File: config.mk
export PLATFORM = asap7
export DESIGN_NAME = instr_fetch_mem
export DESIGN_NICKNAME = d
export VERILOG_FILES = /design/src/rtl/instr_fetch_mem.sv
export SDC_FILE = /design/constraint.sdc
export NUM_CORES = 1
export LEC_CHECK = 0
export ABC_AREA = 1
export BUFFER_PORTS_ARGS = -buffer_cell BUFx2_ASAP7_75t_R
export CAP_MARGIN = 30
export CORE_MARGIN = 1
export CORE_UTILIZATION = 45
export CORNER = TC
export CTS_BUF_LIST = BUFx4_ASAP7_75t_R
export DETAILED_ROUTE_END_ITERATION = 12
export PLACE_DENSITY = 0.6
export SYNTH_ARGS = -nofsm -noshare
export SYNTH_HDL_FRONTEND = slang
export SYNTH_SLANG_ARGS = --single-unit
File: constraint.sdc
# times in ps, capacitances in fF
create_clock -name clk -period 370 [get_ports clk]
set_clock_uncertainty 20 [all_clocks]
set_input_delay 18.5 -clock clk [delete_from_list [all_inputs] [get_ports clk]]
set_output_delay 18.5 -clock clk [all_outputs]
set_load 5 [all_outputs]
File: src/rtl/instr_fetch_mem.sv
// Loadable instruction memory for the fetch stage: program load port, registered 1-cycle fetch with stall/flush.
// Optional build macro IMEM_PARITY_EN adds a stored even-parity bit per word and a sticky parity_err flag.
module instr_fetch_mem #(
    parameter int              INSTR_W  = 9,
    parameter int              OPC_W    = 5,
    parameter int              ADDR_W   = 16,
    parameter int              DEPTH    = 64,
    parameter logic [OPC_W-1:0] HALT_OPC = 5'b11010
) (
    input  logic               clk,
    input  logic               rst_n,
    input  logic [ADDR_W-1:0]  pc,
    input  logic               fetch_en,
    input  logic               flush,
    output logic [INSTR_W-1:0] instr,
    output logic               instr_valid,
    input  logic               load_start,
    input  logic               load_we,
    input  logic [ADDR_W-1:0]  load_addr,
    input  logic [INSTR_W-1:0] load_data,
    input  logic               load_end,
    output logic [ADDR_W-1:0]  prog_len,
    output logic               ready,
    output logic               parity_err
);

    localparam int IDX_W = (DEPTH > 1) ? $clog2(DEPTH) : 1;
    localparam logic [ADDR_W-1:0]  DEPTH_A   = ADDR_W'(DEPTH);
    localparam logic [INSTR_W-1:0] HALT_WORD = {HALT_OPC, {(INSTR_W-OPC_W){1'b0}}};

`ifdef IMEM_PARITY_EN
    localparam int MEM_W = INSTR_W + 1;
`else
    localparam int MEM_W = INSTR_W;
`endif

    typedef enum logic [1:0] {
        S_EMPTY,
        S_LOAD,
        S_READY
    } state_t;

    state_t             state;
    logic [MEM_W-1:0]   mem [DEPTH];
    logic [MEM_W-1:0]   wr_word;
    logic [MEM_W-1:0]   rd_word;
    logic               mem_we;
    logic               pc_hit;
    logic               par_bad;
    logic               fetch_go;
    logic [INSTR_W-1:0] fetch_word;

    assign mem_we  = (state == S_LOAD) && load_we && (load_addr < DEPTH_A);
    assign rd_word = mem[pc[IDX_W-1:0]];
    // prog_len never exceeds DEPTH, so a hit also guarantees the index bits address a stored word.
    assign pc_hit  = (pc < prog_len);

`ifdef IMEM_PARITY_EN
    assign wr_word = {^load_data, load_data};
    assign par_bad = pc_hit && (^rd_word);
`else
    assign wr_word = load_data;
    assign par_bad = 1'b0;
    assign parity_err = 1'b0;
`endif

    assign fetch_go   = (state == S_READY) && !load_start && !flush && fetch_en;
    assign fetch_word = (pc_hit && !par_bad) ? rd_word[INSTR_W-1:0] : HALT_WORD;
    assign ready      = (state == S_READY);

    // NOTE: the storage array has no reset; its contents are unreachable until prog_len covers them.
    always_ff @(posedge clk) begin
        if (mem_we) begin
            mem[load_addr[IDX_W-1:0]] <= wr_word;
        end
    end

    // NOTE: all sequential state uses non-blocking assignments so every register samples pre-edge values.
    always_ff @(posedge clk or negedge rst_n) begin
        if (!rst_n) begin
            state       <= S_EMPTY;
            instr       <= '0;
            instr_valid <= 1'b0;
            prog_len    <= '0;
        end else begin
            case (state)
                S_EMPTY: begin
                    instr       <= HALT_WORD;
                    instr_valid <= 1'b0;
                    if (load_start) begin
                        state <= S_LOAD;
                    end
                end
                S_LOAD: begin
                    instr       <= HALT_WORD;
                    instr_valid <= 1'b0;
                    if (mem_we && (load_addr >= prog_len)) begin
                        prog_len <= load_addr + ADDR_W'(1);
                    end
                    if (load_end) begin
                        state <= S_READY;
                    end
                end
                S_READY: begin
                    if (load_start) begin
                        // Reload wins over a concurrent fetch; prog_len is kept so patching works.
                        state       <= S_LOAD;
                        instr       <= HALT_WORD;
                        instr_valid <= 1'b0;
                    end else if (flush) begin
                        instr       <= '0;
                        instr_valid <= 1'b0;
                    end else if (fetch_en) begin
                        instr       <= fetch_word;
                        instr_valid <= 1'b1;
                    end
                end
                default: begin
                    state       <= S_EMPTY;
                    instr       <= HALT_WORD;
                    instr_valid <= 1'b0;
                end
            endcase
        end
    end

`ifdef IMEM_PARITY_EN
    always_ff @(posedge clk or negedge rst_n) begin
        if (!rst_n) begin
            parity_err <= 1'b0;
        end else if (fetch_go && par_bad) begin
            parity_err <= 1'b1;
        end
    end
`else
    logic unused_fetch_go;
    assign unused_fetch_go = fetch_go;
`endif

endmodule

### Word level (Yosys, flattened, before mapping)

Memory sizes are Yosys's and may differ from the RTL's.
Index checks and enable logic that the tools add are counted.

* flip-flop bits (word level): 28
* memory bits (writable): 576
* word-level logic and storage cells: 35
* memories: 1

* $add $sub $neg: 1
* order comparisons: 3
* equality and inequality tests: 5
* muxes and demuxes: 14
* reductions and logical operators: 7

Memory list
* mem: words 64, bits a word 9, read ports 1, clocked after Yosys merged registers in 0, write ports 1, line 44 `logic [MEM_W-1:0] mem [DEPTH];`

Operators by type and width (number)
* two-way mux 9 bit: 5
* adder 16 x 1 -> 16 bit (second input constant): 1
* >= comparator 16 bit: 1
* < comparator 16 bit: 1
* < comparator 16 x 7 -> 1 bit (second input constant): 1
* two-way mux 1 bit: 6
* two-way mux 2 bit: 2
* inequality test 4 bit (second input constant): 1
* case mux 2 bit (2 select lines): 1
* AND reduction 2 bit: 2
* logical AND 1 bit: 3
* equality test 2 x 1 -> 1 bit (second input constant): 1
* equality test 2 bit (second input constant): 1
* zero test 2 bit: 1
* inequality test 2 x 1 -> 1 bit (second input constant): 1
* inequality test 2 bit (second input constant): 1
* OR reduction 2 bit: 1

### Logic depth before layout (Yosys ltp)

Gate-level depths: netlist (run 1).

* depth after elaboration: 6
* depth in mapped cells: 13

### Worst setup path after synthesis (run 1)

No wires, ideal clock.

* path type: reg-to-reg
* start point: reg prog_len[7]
* end point: reg instr[0]
* setup time: 27.7 ps
* arrival: 275.6 ps
* required time: 322.3 ps
* slack: 46.6 ps
* cell stages (with the launch flop): 9
* period minus slack after synthesis: 323.4 ps
* cell sequence: DFFASRHQNx1 INVx1 MAJx2 OAI21x1 AOI21x1 NOR2x1 NOR2x1 NAND3x1 OAI21x1

* word-level cells in the longest chain between the ends: 6

RTL lines
* from (decl): line 22 `output logic [ADDR_W-1:0] prog_len,`
* from (signal assigned): line 98 `prog_len <= load_addr + ADDR_W'(1);`
* < comparator 16 bit: line 56 `assign pc_hit = (pc < prog_len);`
* two-way mux 9 bit: line 68 `assign fetch_word = (pc_hit && !par_bad) ? rd_word[INSTR_W-1:0] : HALT_WORD;`
* two-way mux 9 bit: line 113 `end else if (fetch_en) begin`
* two-way mux 9 bit: line 110 `end else if (flush) begin`
* two-way mux 9 bit: line 105 `if (load_start) begin`
* two-way mux 9 bit: line 86 `case (state)`
* to (signal assigned): line 114 `instr <= fetch_word;`
* to (decl): line 15 `output logic [INSTR_W-1:0] instr,`

Every way passes these cells. The select of a mux whose other input is x is not followed.
A chain may end at the register's enable or synchronous reset.

### Worst setup path after layout (run 1)

* start point: reg state[1]
* end point: mem mem[45][2] in the netlist's numbering

* word-level cells in the longest chain between the ends: 5

RTL lines
* from (decl): line 43 `state_t state;`
* from (signal assigned): line 81 `state <= S_EMPTY;`
* from (signal assigned): line 91 `state <= S_LOAD;`
* from (signal assigned): line 101 `state <= S_READY;`
* equality test 2 x 1 -> 1 bit: line 53 `assign mem_we = (state == S_LOAD) && load_we && (load_addr < DEPTH_A);`
* logical AND 1 bit (2 in a row): line 53
* two-way mux 1 bit: line 73 `if (mem_we) begin`
* two-way mux 1 bit (implied by the code): line 74 `mem[load_addr[IDX_W-1:0]] <= wr_word;`
* to (decl): line 44

Every way passes these cells.

==> qor.txt, run 1 <==
LOGIC SYNTHESIS
-------------------------------------------------------------------------------
Syn Inst Count                                                             3942
Synth warnings                                                                1
Syn Std Cell Area                                                     489.0 µm²
Post-Synthesis Mean Instance Area                                    0.1240 µm²
Part of the Yosys area used for sequential elements                      36.52%
Count of different cell masters after synthesis                              39
Synthesis-stage register bit count                                          604
Prevailing post-synth register cell                                DFFHQNx1_ASAP7_75t_R
Post-synthesis async set-or-reset flop share                             4.636%

POWER
-------------------------------------------------------------------------------
Internal power summed over all cells                                    2888 µW
Combinational share of power                                              11.4%
Flop pwr share                                                            48.5%
Peak VDD IR                                                            3.003 mV
Share of power burned in the clock network                                40.1%
PwrDens                                                             7523 nW/µm²
Net switching fraction of the power                                      26.34%
Leakage power                                                         0.4792 µW
Net switching power                                                     1033 µW
Final Total Pwr                                                         3921 µW

DETAILED ROUTING
-------------------------------------------------------------------------------
Via-per-instance ratio                                                    7.164
First DRT Iteration DRCs                                                    421
Total length of routed wires                                           11.13 mm
DRC violation count after routing                                             0
Number of detailed-routing iterations run before antenna repair               4
Total via count after detailed routing                                    32609
DRT antenna net count                                                         0
Final routed wire length divided by cell count                         2.445 µm

GLOBAL ROUTE
-------------------------------------------------------------------------------
M2 Resource Use GR                                                       27.10%
Maximum number of pins on one net before global-route repair                 51
Aggregate global routing overflow                                             0
Number of global-route vias before repair                                 28851
M4 global-route usage                                                    2.427%
Global-route usage over all layers                                       10.84%
M3 track demand over resource in global routing                          21.68%
First-pass GRT wire length                                             16.61 mm
Busiest layer in global routing                                              M2

CRITICAL PATH
-------------------------------------------------------------------------------
Critical register-to-register path endpoint                          mem[45][2]
Worst setup path class                                               reg -> reg
Crit path arrival time                                                   435 ps
Critical Path RT                                                         444 ps
Register-to-register setup slack                                           9 ps
Crit. End Element                                                          flop
Reg2Reg Depth                                                                 9
Worst Path Max Fanout                                                        18
FF-to-FF Start                                                         state[1]
CP startpoint kind                                                         flop

OUTCOME
-------------------------------------------------------------------------------
Result of the run                                                  finished clean

STA
-------------------------------------------------------------------------------
Number of endpoints with negative hold slack in the final report              0
Number of max-slew violations in the final report                             0
Peak Freq                                                              2769 MHz
Transition time of the tightest slew-check pin                         218.0 ps
Final number of setup-violating endpoints                                     0
Setup ws final                                                         8.878 ps
Normalized max-slew margin                                               31.87%
Setup TNS                                                                  0 ps
Min Clock Period, post-route                                           361.1 ps
Unrepaired setup endpoints after global routing                              no
Share of the clock period used by the worst path after layout            97.60%

CELLS AND AREA
-------------------------------------------------------------------------------
Share of post-route cells with drive strength above 1                    19.98%
Layout overhead on the synthesized area                                  6.601%
Fin nets                                                                   4213
Antenna diode instance count                                                  0

FLOORPLANNING
-------------------------------------------------------------------------------
Die X                                                                  34.96 µm
Die outline area                                                       1222 µm²
Total core area                                                        1074 µm²
Top-level I/O count                                                          76
Core Rows                                                                   121
Initial Util                                                             45.51%
Die outline height                                                     34.96 µm

CTS
-------------------------------------------------------------------------------
Clock Root Buffer                                                  BUFx4_ASAP7_75t_R
CTS tree                                                                  built
Clock buffers created by TritonCTS                                          110
Insertion delay of the later-clocked pin in the worst-skew pair          115 ps
CTS HTree Levels                                                              3
Clk buf depth                                                                 3
TritonCTS Sinks                                                             604
Clock transition at the registers of the reported paths                   18 ps

MIN PATH
-------------------------------------------------------------------------------
Sink of the worst hold path                                          mem[31][5]
Worst hold path startpoint                                         load_data[5]
Worst Hold Depth                                                              8
Hold Path Class                                                       in -> reg

PLACED DESIGN
-------------------------------------------------------------------------------
Last weighted congestion value of the routability-driven placer          0.5732
Number of input and output port buffers inserted                             74
Dpl ws                                                                 20.10 ps
Sum of net half-perimeters after detailed placement                    7.154 mm

FLOW RUN
-------------------------------------------------------------------------------
Max capacitance violation total                                               0

==> worst max-delay path by stage <==
stage,startpoint,slack [ps],end,depth (start not counted)
after floorplan,prog_len[7],47,instr[0],8
after global placement,prog_len[11],21,instr[0],8
after detailed placement,pc[0],20,instr[2],12
after CTS,prog_len[11],5,prog_len[6],10
after global routing,state[1],0.02,mem[40][5],10
final,state[1],9,mem[45][2],9
==> cells by family after synthesis <==
| kind of cell | after synthesis | share of synthesized area (%) |
|---|---|---|
| buf+inv | 825 | 11.35 |
| compound gates | 1258 | 28.73 |
| xor+xnor | 21 | 0.6888 |
| other cells | 2 | 0.01789 |
| flops | 604 | 36.52 |
| simple gates | 1225 | 22.50 |
| fa+ha+maj | 7 | 0.1878 |
==> stage by stage <==
step,utilization [%],area [µm²],cells,hold slack (ps)
after floorplan,-,490.2,3969,-22.66
after global placement,45.44,488.2,4168,26.98
after detailed placement,45.44,488.2,4168,26.75
after CTS,48.42,520.2,4542,0.08513
after global routing,48.52,521.3,4552,1.594
final,48.52,521.3,4552,13.34
==> metal layers <==
metal / up-vias / routed length [µm]
M5: 2 / 164
M2: 18167 / 4721
M7: - / 0
M3: 1350 / 5318
M1: 12942 / -
M6: 0 / 3
M4: 148 / 921
==> cells in the final DEF (no fill, tap or decap), types with 3 or more instances in the layout <==
cell                     instances
NAND2x1_ASAP7_75t_R            695
OAI21x1_ASAP7_75t_R            693
DFFHQNx1_ASAP7_75t_R           576
INVx1_ASAP7_75t_R              494
NOR2x1_ASAP7_75t_R             297
BUFx2_ASAP7_75t_R              250
AOI21x1_ASAP7_75t_R            214
AO21x1_ASAP7_75t_R             203
BUFx4_ASAP7_75t_R              172
OR3x1_ASAP7_75t_R              119
OA21x2_ASAP7_75t_R             119
BUFx3_ASAP7_75t_R               73
BUFx6f_ASAP7_75t_R              66
AND2x2_ASAP7_75t_R              39
NAND2x2_ASAP7_75t_R             31
DFFASRHQNx1_ASAP7_75t_R         28
TIEHIx1_ASAP7_75t_R             28
INVx2_ASAP7_75t_R               27
AOI211x1_ASAP7_75t_R            21
XOR2x2_ASAP7_75t_R              19
OR2x2_ASAP7_75t_R               15
AND3x1_ASAP7_75t_R              14
INVx3_ASAP7_75t_R               11
MAJx2_ASAP7_75t_R                7
NOR3x1_ASAP7_75t_R               6
BUFx10_ASAP7_75t_R               6
AO22x1_ASAP7_75t_R               4
INVx4_ASAP7_75t_R                3
==> repair_timing <==
action	CTS	global route
hold endpoints to repair	508	1
hold buffers	178	1
gates resized for setup	0	3
setup buffers	0	9
endpoints found under the setup margin	0	36
==> critical path, stage by stage, from the launching register on <==
cell and delay [ps]:
DFFASRHQNx1_ASAP7_75t_R 63, INVx2_ASAP7_75t_R 18, NOR2x2_ASAP7_75t_R 14, AND5x2_ASAP7_75t_R 33, NAND2x2_ASAP7_75t_R 28, INVx4_ASAP7_75t_R 16, NAND2x2_ASAP7_75t_R 32, OR2x2_ASAP7_75t_R 67
NAND2x1_ASAP7_75t_R 22, OAI21x1_ASAP7_75t_R 11
==> flip-flops by register name, indices dropped and copies added (netlist names) <==
signal	count
mem	576
prog_len	16
instr	9
state	2
instr_valid	1
==> cells in the mapped netlist (all sizes together), types with 4 or more instances <==
library cell / count / area (µm²)
DFFHQN: 576 / 168.0
OA21: 119 / 12.15
AOI211: 21 / 3.674
NOR2: 298 / 26.13
OR3: 119 / 10.41
AO22: 4 / 0.5249
XOR2: 19 / 3.047
INV: 512 / 22.54
DFFASRHQN: 28 / 10.61
AOI21: 214 / 24.96
NOR3: 7 / 1.254
AND2: 39 / 3.412
NAND2: 726 / 65.26
OAI21: 693 / 80.83
AND3: 14 / 1.225
AO21: 203 / 17.76
MAJ: 7 / 0.9185
BUF: 313 / 32.98
OR2: 16 / 1.400
==> power by group through the flow <==
stage / combinational (µW) / sequential (µW) / clock [µW]
2_1_floorplan: 334 / 1970 / 0
3_3_place_gp: 412 / 1970 / 0
3_5_place_dp: 412 / 1970 / 0
4_1_cts: 445 / 1900 / 1590
5_1_grt: 466 / 1900 / 1670
6_report: 447 / 1900 / 1570
==> final cells by class <==
class                           count  area [µm²]
Inverter                          512       22.93
Multi-Input combinational cell   2511       254.9
Tap cell                          303       8.835
Fill cell                        5700       553.1
Clock inverter                     24       1.458
Clock buffer                      172       17.55
Tie cell                           29       1.268
Timing Repair Buffer              397       35.75
Sequential cell                   604       178.6
Note: power is estimated with default switching activity, not from simulation.
==> run 2, diff against run 1 <==
- CORE_ASPECT_RATIO: unset -> 0.8
==> run 2 against run 1 <==
Clock power decreased by 6%; combinational power increased by 1%; register-to-register slack improved by 2 ps; sequential power about the same; wire length increased by 1.2%; total power decreased by 2.4%; hold slack got worse by 1.8 ps; global-route usage increased by 0.094 points; critical endpoint is now mem[60][2].
==> qor.txt, run 2 (synthesized netlist as in run 1, its figures left out) <==
DETAILED ROUTING
-------------------------------------------------------------------------------
Final routed wire length divided by cell count                         2.498 µm   +2.2%
Via-per-instance ratio                                                    7.309   +2.0%
Top Layer Used                                                               M5
M4 wire len                                                              914 µm   -0.76%
DRT antenna net count                                                         0   unchanged
Total via count after detailed routing                                    32942   +1.0%
First DRT Iteration DRCs                                                    531   +26%
Total length of routed wires                                           11.26 mm   +1.2%
Number of detailed-routing iterations run before antenna repair               4   unchanged
DRC violation count after routing                                             0   unchanged
M2 wire length                                                         4.965 mm   +5.2%
Routed wl M3                                                           5.122 mm   -3.7%

CELLS AND AREA
-------------------------------------------------------------------------------
Share of post-route cells with drive strength above 1                    19.76%   -0.22 points
Filler cell count in the final layout                                      5586   -2.0%
Commonest cells after routing, fill and taps aside                 NAND2x1_ASAP7_75t_R, OAI21x1_ASAP7_75t_R, DFFHQNx1_ASAP7_75t_R, INVx1_ASAP7_75t_R, NOR2x1_ASAP7_75t_R
Antenna diode instance count                                                  0   unchanged
Number of flip-flops in the largest register                                576   unchanged
Layout overhead on the synthesized area                                  6.321%
Leading cell type in the layout, fill and taps excluded            NAND2x1_ASAP7_75t_R
Finished Core Util                                                       48.41%   -0.11 points
Fin nets                                                                   4220   +0.17%

FLOORPLANNING
-------------------------------------------------------------------------------
Core Rows                                                                   108   -11%
Die outline height                                                     31.48 µm   -10%
Top-level I/O count                                                          76   unchanged
Die outline area                                                       1223 µm²   about the same
Total core area                                                        1074 µm²   about the same
Die X                                                                  38.85 µm   +11%
Initial Util                                                             45.53%   about the same

GLOBAL ROUTE
-------------------------------------------------------------------------------
First-pass GRT wire length                                             16.76 mm   +0.86%
Global-route usage over all layers                                       10.94%   +0.094 points
Aggregate global routing overflow                                             0   unchanged
Maximum number of pins on one net before global-route repair                 64   +25%
Number of global-route vias before repair                                 28948   +0.34%

PLACED DESIGN
-------------------------------------------------------------------------------
Number of input and output port buffers inserted                             74   unchanged
Last weighted congestion value of the routability-driven placer          0.5620   -2.0%
Sum of net half-perimeters after detailed placement                    7.192 mm   +0.53%

STA
-------------------------------------------------------------------------------
Number of max-slew violations in the final report                             0   unchanged
Setup TNS                                                                  0 ps   unchanged
Unrepaired setup endpoints after global routing                              no
Number of endpoints with negative hold slack in the final report              0   unchanged
Final number of setup-violating endpoints                                     0   unchanged
Transition time of the tightest slew-check pin                         232.6 ps   +14.61 ps
Min Clock Period, post-route                                           359.2 ps   -1.891 ps
Peak Freq                                                              2784 MHz   +0.53%
Share of the clock period used by the worst path after layout            97.09%   -0.51 points
Normalized max-slew margin                                               27.30%   -4.6 points

CRITICAL PATH
-------------------------------------------------------------------------------
Worst setup path class                                               reg -> reg
FF-to-FF Start                                                         state[0]
Critical Path RT                                                         446 ps   +2 ps
Crit path arrival time                                                   435 ps   about the same
Critical path launch point                                             state[0]
Register-to-register setup slack                                          11 ps   +2 ps
CP startpoint kind                                                         flop
Worst Path Max Fanout                                                        30   +12
Crit. End Element                                                          flop

CTS
-------------------------------------------------------------------------------
CTS tree                                                                  built
CTS HTree Levels                                                              3   unchanged
Insertion delay of the later-clocked pin in the worst-skew pair          118 ps   +2 ps
Clock transition at the registers of the reported paths                   20 ps   about the same
TritonCTS Sinks                                                             604   unchanged
Clock buffers created by TritonCTS                                          104   -5.5%
Clock Root Buffer                                                  BUFx4_ASAP7_75t_R
Clk buf depth                                                                 3   unchanged

POWER
-------------------------------------------------------------------------------
Leakage power                                                         0.4801 µW   +0.19%
Peak VDD IR                                                            2.506 mV   -17%
PwrDens                                                             7363 nW/µm²   -2.1%

FLOW RUN
-------------------------------------------------------------------------------
Max capacitance violation total                                               0   unchanged

MIN PATH
-------------------------------------------------------------------------------
Hold Path Class                                                       in -> reg
Worst hold path startpoint                                               pc[13]

OUTCOME
-------------------------------------------------------------------------------
Result of the run                                                  finished clean

run 2: cell types whose count changed in the layout (fill, tap and decap cells not counted), moves of 3 or more:
cell / delta
BUFx2_ASAP7_75t_R: +3
INVx3_ASAP7_75t_R: +3
INVx2_ASAP7_75t_R: -15
BUFx3_ASAP7_75t_R: +9
BUFx4_ASAP7_75t_R: -13
run 2: per-stage QoR:
step	total power, µW	hold slack (ps)	cell area (µm²)	cells	setup slack [ps]
floorplan	2302	-22.66	490.2	3969	46.62
global placement	2386	22.36	488.1	4142	19.31
detailed placement	2386	22.81	488.1	4142	17.44
CTS	3842	0.2201	518.2	4492	4.653
global route	3936	0.3158	519.9	4507	1.347
finish	3828	11.57	519.9	4507	10.77
run 2: worst paths after layout:
check | cells after the start | end
setup / recovery | 8 | mem[60][2]
max in group asynchronous | 9 | prog_len[10]
hold / removal | 10 | instr[0]
setup reg to reg | 8 | mem[60][2]
min in group asynchronous | 9 | prog_len[14]
hold reg to reg | 2 | mem[48][7]
run 2: routing by layer:
metal | track usage [%] | vias up
M5 | 1.832 | 0
M1 | - | 12935
M3 | 20.43 | 1364
M6 | 0 | 0
M7 | 0 | -
M2 | 28.51 | 18388
M4 | 2.743 | 255
run 2: final cells by class:
| type | count | area [µm²] | share of cell area (%) |
|---|---|---|---|
| multi-input combinational | 2511 | 255.0 | 49.05 |
| sequential | 604 | 178.6 | 34.35 |
| timing repair buffer | 410 | 37.28 | 7.171 |
| inverter | 512 | 22.93 | 4.411 |
| clock buffer | 159 | 16.23 | 3.121 |
| tap | 271 | 7.902 | 1.520 |
| tie | 29 | 1.268 | 0.2440 |
| clock inverter | 11 | 0.7144 | 0.1374 |
run 2: worst max-delay path, stage by stage (launching register included):
cell and delay (ps):
DFFASRHQNx1_ASAP7_75t_R 72, NOR2x2_ASAP7_75t_R 18, AND5x2_ASAP7_75t_R 44, NAND2x2_ASAP7_75t_R 20
BUFx2_ASAP7_75t_R 29, NOR3x2_ASAP7_75t_R 21, BUFx6f_ASAP7_75t_R 34, NAND2x2_ASAP7_75t_R 39
OAI21x1_ASAP7_75t_R 19
run 2: repair_timing:
action                                  CTS  global route
hold buffers                            180             3
endpoints found under the setup margin    0            28
setup buffers                             0            12
resized for setup                         0             4
hold endpoints to repair                584             3
run 2: power by group:
| group | switching, µW | leakage [µW] | total (µW) | internal, µW |
|---|---|---|---|---|
| Clock | 710 | 0.0197 | 1480 | 766 |
| Sequential | 2.16 | 0.129 | 1900 | 1900 |
| Combinational | 294 | 0.331 | 453 | 158 |
| Total | 1010 | 0.480 | 3830 | 2820 |
==> run 3, diff against run 2 <==
- RECOVER_POWER: unset -> 25
- TNS_END_PERCENT: unset -> 5
==> run 3 against run 2 <==
Total power about the same; fmax down 2.2%; design area down 0.17%; utilization decreased by 0.083 points; largest cell class unchanged; largest power group unchanged; sequential power is essentially flat; combinational power hardly changed; die area stayed put; non-clock buffer count decreased by 8; critical path depth is the same.
==> qor.txt, run 3 (synthesized netlist as in run 1, its figures left out) <==
CELLS AND AREA
-------------------------------------------------------------------------------
Post-layout instance count excluding filler cells                          4499   -0.18%
Commonest cells after routing, fill and taps aside                 NAND2x1_ASAP7_75t_R, OAI21x1_ASAP7_75t_R, DFFHQNx1_ASAP7_75t_R, INVx1_ASAP7_75t_R, NOR2x1_ASAP7_75t_R
Filler cell count in the final layout                                      5582   -0.072%
Fin nets                                                                   4212   -0.19%
Leading cell type in the layout, fill and taps excluded            NAND2x1_ASAP7_75t_R
Number of flip-flops in the largest register                                576   unchanged
Share of post-route cells with drive strength above 1                    19.58%   -0.18 points
Non-Filler Cell Area, Final                                           519.0 µm²   -0.17%
Layout overhead on the synthesized area                                  6.139%
Antenna diode instance count                                                  0   unchanged

CRITICAL PATH
-------------------------------------------------------------------------------
Critical path launch point                                             state[1]
FF-to-FF Start                                                         state[1]
Register-to-register setup slack                                           3 ps   -8 ps
Critical Path RT                                                         454 ps   +8 ps
Crit path arrival time                                                   451 ps   +17 ps
Reg2Reg Depth                                                                 8   unchanged
Crit. End Element                                                          flop
Crit path capture                                                     mem[8][3]
Worst setup path class                                               reg -> reg
Critical register-to-register path endpoint                           mem[8][3]
Worst Path Max Fanout                                                        28   -6.7%
CP startpoint kind                                                         flop

STA
-------------------------------------------------------------------------------
Final number of setup-violating endpoints                                     0   unchanged
Worst hold slack                                                       10.62 ps   -0.9539 ps
Normalized max-slew margin                                               27.63%   +0.32 points
Min Clock Period, post-route                                           367.3 ps   +8.023 ps
Unrepaired setup endpoints after global routing                             yes
Transition time of the tightest slew-check pin                         231.6 ps   -1.039 ps
Setup ws final                                                         2.747 ps   -8.023 ps
Number of max-slew violations in the final report                             0   unchanged
Number of endpoints with negative hold slack in the final report              0   unchanged
Share of the clock period used by the worst path after layout            99.26%   +2.2 points
Peak Freq                                                              2723 MHz   -2.2%

PLACED DESIGN
-------------------------------------------------------------------------------
Dpl ws                                                                 17.44 ps   unchanged
Number of cells in the design after placement                              4142   unchanged
Sum of net half-perimeters after detailed placement                    7.192 mm   unchanged
Number of input and output port buffers inserted                             74   unchanged
Last weighted congestion value of the routability-driven placer          0.5620   unchanged
Placement Cell Area                                                   488.1 µm²   unchanged

DETAILED ROUTING
-------------------------------------------------------------------------------
Final routed wire length divided by cell count                         2.499 µm   about the same
DRT antenna net count                                                         0   unchanged
Total via count after detailed routing                                    32968   +0.079%
Via-per-instance ratio                                                    7.328   +0.26%
Total length of routed wires                                           11.24 mm   -0.12%
First DRT Iteration DRCs                                                    523   -1.5%
DRC violation count after routing                                             0   unchanged
Number of detailed-routing iterations run before antenna repair               4   unchanged

CTS
-------------------------------------------------------------------------------
CTS HTree Levels                                                              3   unchanged
Insertion delay of the later-clocked pin in the worst-skew pair          118 ps   about the same
Clk buf depth                                                                 3   unchanged
TritonCTS Sinks                                                             604   unchanged
CTS tree                                                                  built
Clock transition at the registers of the reported paths                   19 ps   about the same
Clock buffers created by TritonCTS                                          104   unchanged
Clock Root Buffer                                                  BUFx4_ASAP7_75t_R

FLOORPLANNING
-------------------------------------------------------------------------------
Die outline height                                                     31.48 µm   unchanged
Initial Util                                                             45.53%   unchanged
Core Rows                                                                   108   unchanged
Total core area                                                        1074 µm²   unchanged
Die outline area                                                       1223 µm²   unchanged
Die X                                                                  38.85 µm   unchanged
Top-level I/O count                                                          76   unchanged

GLOBAL ROUTE
-------------------------------------------------------------------------------
Aggregate global routing overflow                                             0   unchanged
First-pass GRT wire length                                             16.76 mm   unchanged
Number of global-route vias before repair                                 28948   unchanged
Global-route usage over all layers                                       10.94%   unchanged
Maximum number of pins on one net before global-route repair                 64   unchanged

OUTCOME
-------------------------------------------------------------------------------
Result of the run                                                  finished clean

POWER
-------------------------------------------------------------------------------
Leakage power                                                         0.4779 µW   -0.48%
PwrDens                                                             7378 nW/µm²   +0.20%
Final Total Pwr                                                         3829 µW   about the same
Peak VDD IR                                                            2.515 mV   +0.35%

FLOW RUN
-------------------------------------------------------------------------------
Max capacitance violation total                                               0   unchanged

MIN PATH
-------------------------------------------------------------------------------
Hold Path Class                                                       in -> reg

-- run 3: cell count changes in the layout (fill, tap and decap cells not counted) --
cell                 delta
BUFx3_ASAP7_75t_R       -7
NAND2x1_ASAP7_75t_R     +1
BUFx2_ASAP7_75t_R       +1
NAND2x2_ASAP7_75t_R     -1
BUFx6f_ASAP7_75t_R      -2
-- run 3: metal layers --
metal / routed length (µm) / GRT usage, % / vias up
M4: 912 / 2.743 / 237
M1: - / - / 12919
M3: 5106 / 20.43 / 1431
M5: 258 / 1.832 / 0
M7: 0 / 0 / -
M2: 4966 / 28.51 / 18381
M6: 0 / 0 / 0
-- run 3: timing repair --
| action | 4_1_cts | 5_1_grt |
|---|---|---|
| setup endpoints to repair | 0 | 28 |
| setup buffers | 0 | 3 |
| hold buffers | 180 | 4 |
| hold endpoints to repair | 584 | 6 |
| gates resized for setup | 0 | 3 |
-- run 3: worst min path at each step --
stage | depth (start not counted) | to | startpoint
finish | 9 | instr[2] | pc[0]
global route | 8 | mem[33][8] | load_data[8]
global placement | 1 | prog_len[14] | rst_n
detailed placement | 1 | prog_len[14] | rst_n
CTS | 10 | instr[2] | pc[2]
floorplan | 0 | instr[0] | rst_n
-- run 3: worst max-delay path, cell delays in order (launching register included) --
cell and delay, ps:
DFFASRHQNx1_ASAP7_75t_R 61, INVx2_ASAP7_75t_R 18, NOR2x2_ASAP7_75t_R 14, AND5x2_ASAP7_75t_R 33
NAND2x2_ASAP7_75t_R 23, NOR3x1_ASAP7_75t_R 27, BUFx6f_ASAP7_75t_R 31, NAND2x1_ASAP7_75t_R 78
OAI21x1_ASAP7_75t_R 19
-- run 3: per-stage QoR --
step                      util (%)  setup TNS (ps)
after global placement       45.45               0
after CTS                    48.25               0
after global routing         48.33          -2.165
final                        48.33               0
after detailed placement     45.45               0
after floorplan                  -               0
-- run 3: final cells by class --
type	instances	area (µm²)	area share, %
Multi-Input combinational cell	2511	254.9	49.12
Sequential cell	604	178.6	34.41
Timing Repair Buffer	402	36.45	7.023
Inverter	512	22.93	4.419
Clock buffer	159	16.23	3.127
Tap cell	271	7.902	1.523
Tie cell	29	1.268	0.2444
Clock inverter	11	0.7144	0.1377
-- run 3: power breakdown --
group | leakage, µW | switching (µW) | internal [µW]
registers | 0.129 | 2.17 | 1900
logic | 0.329 | 294 | 158
clock network | 0.0197 | 710 | 766
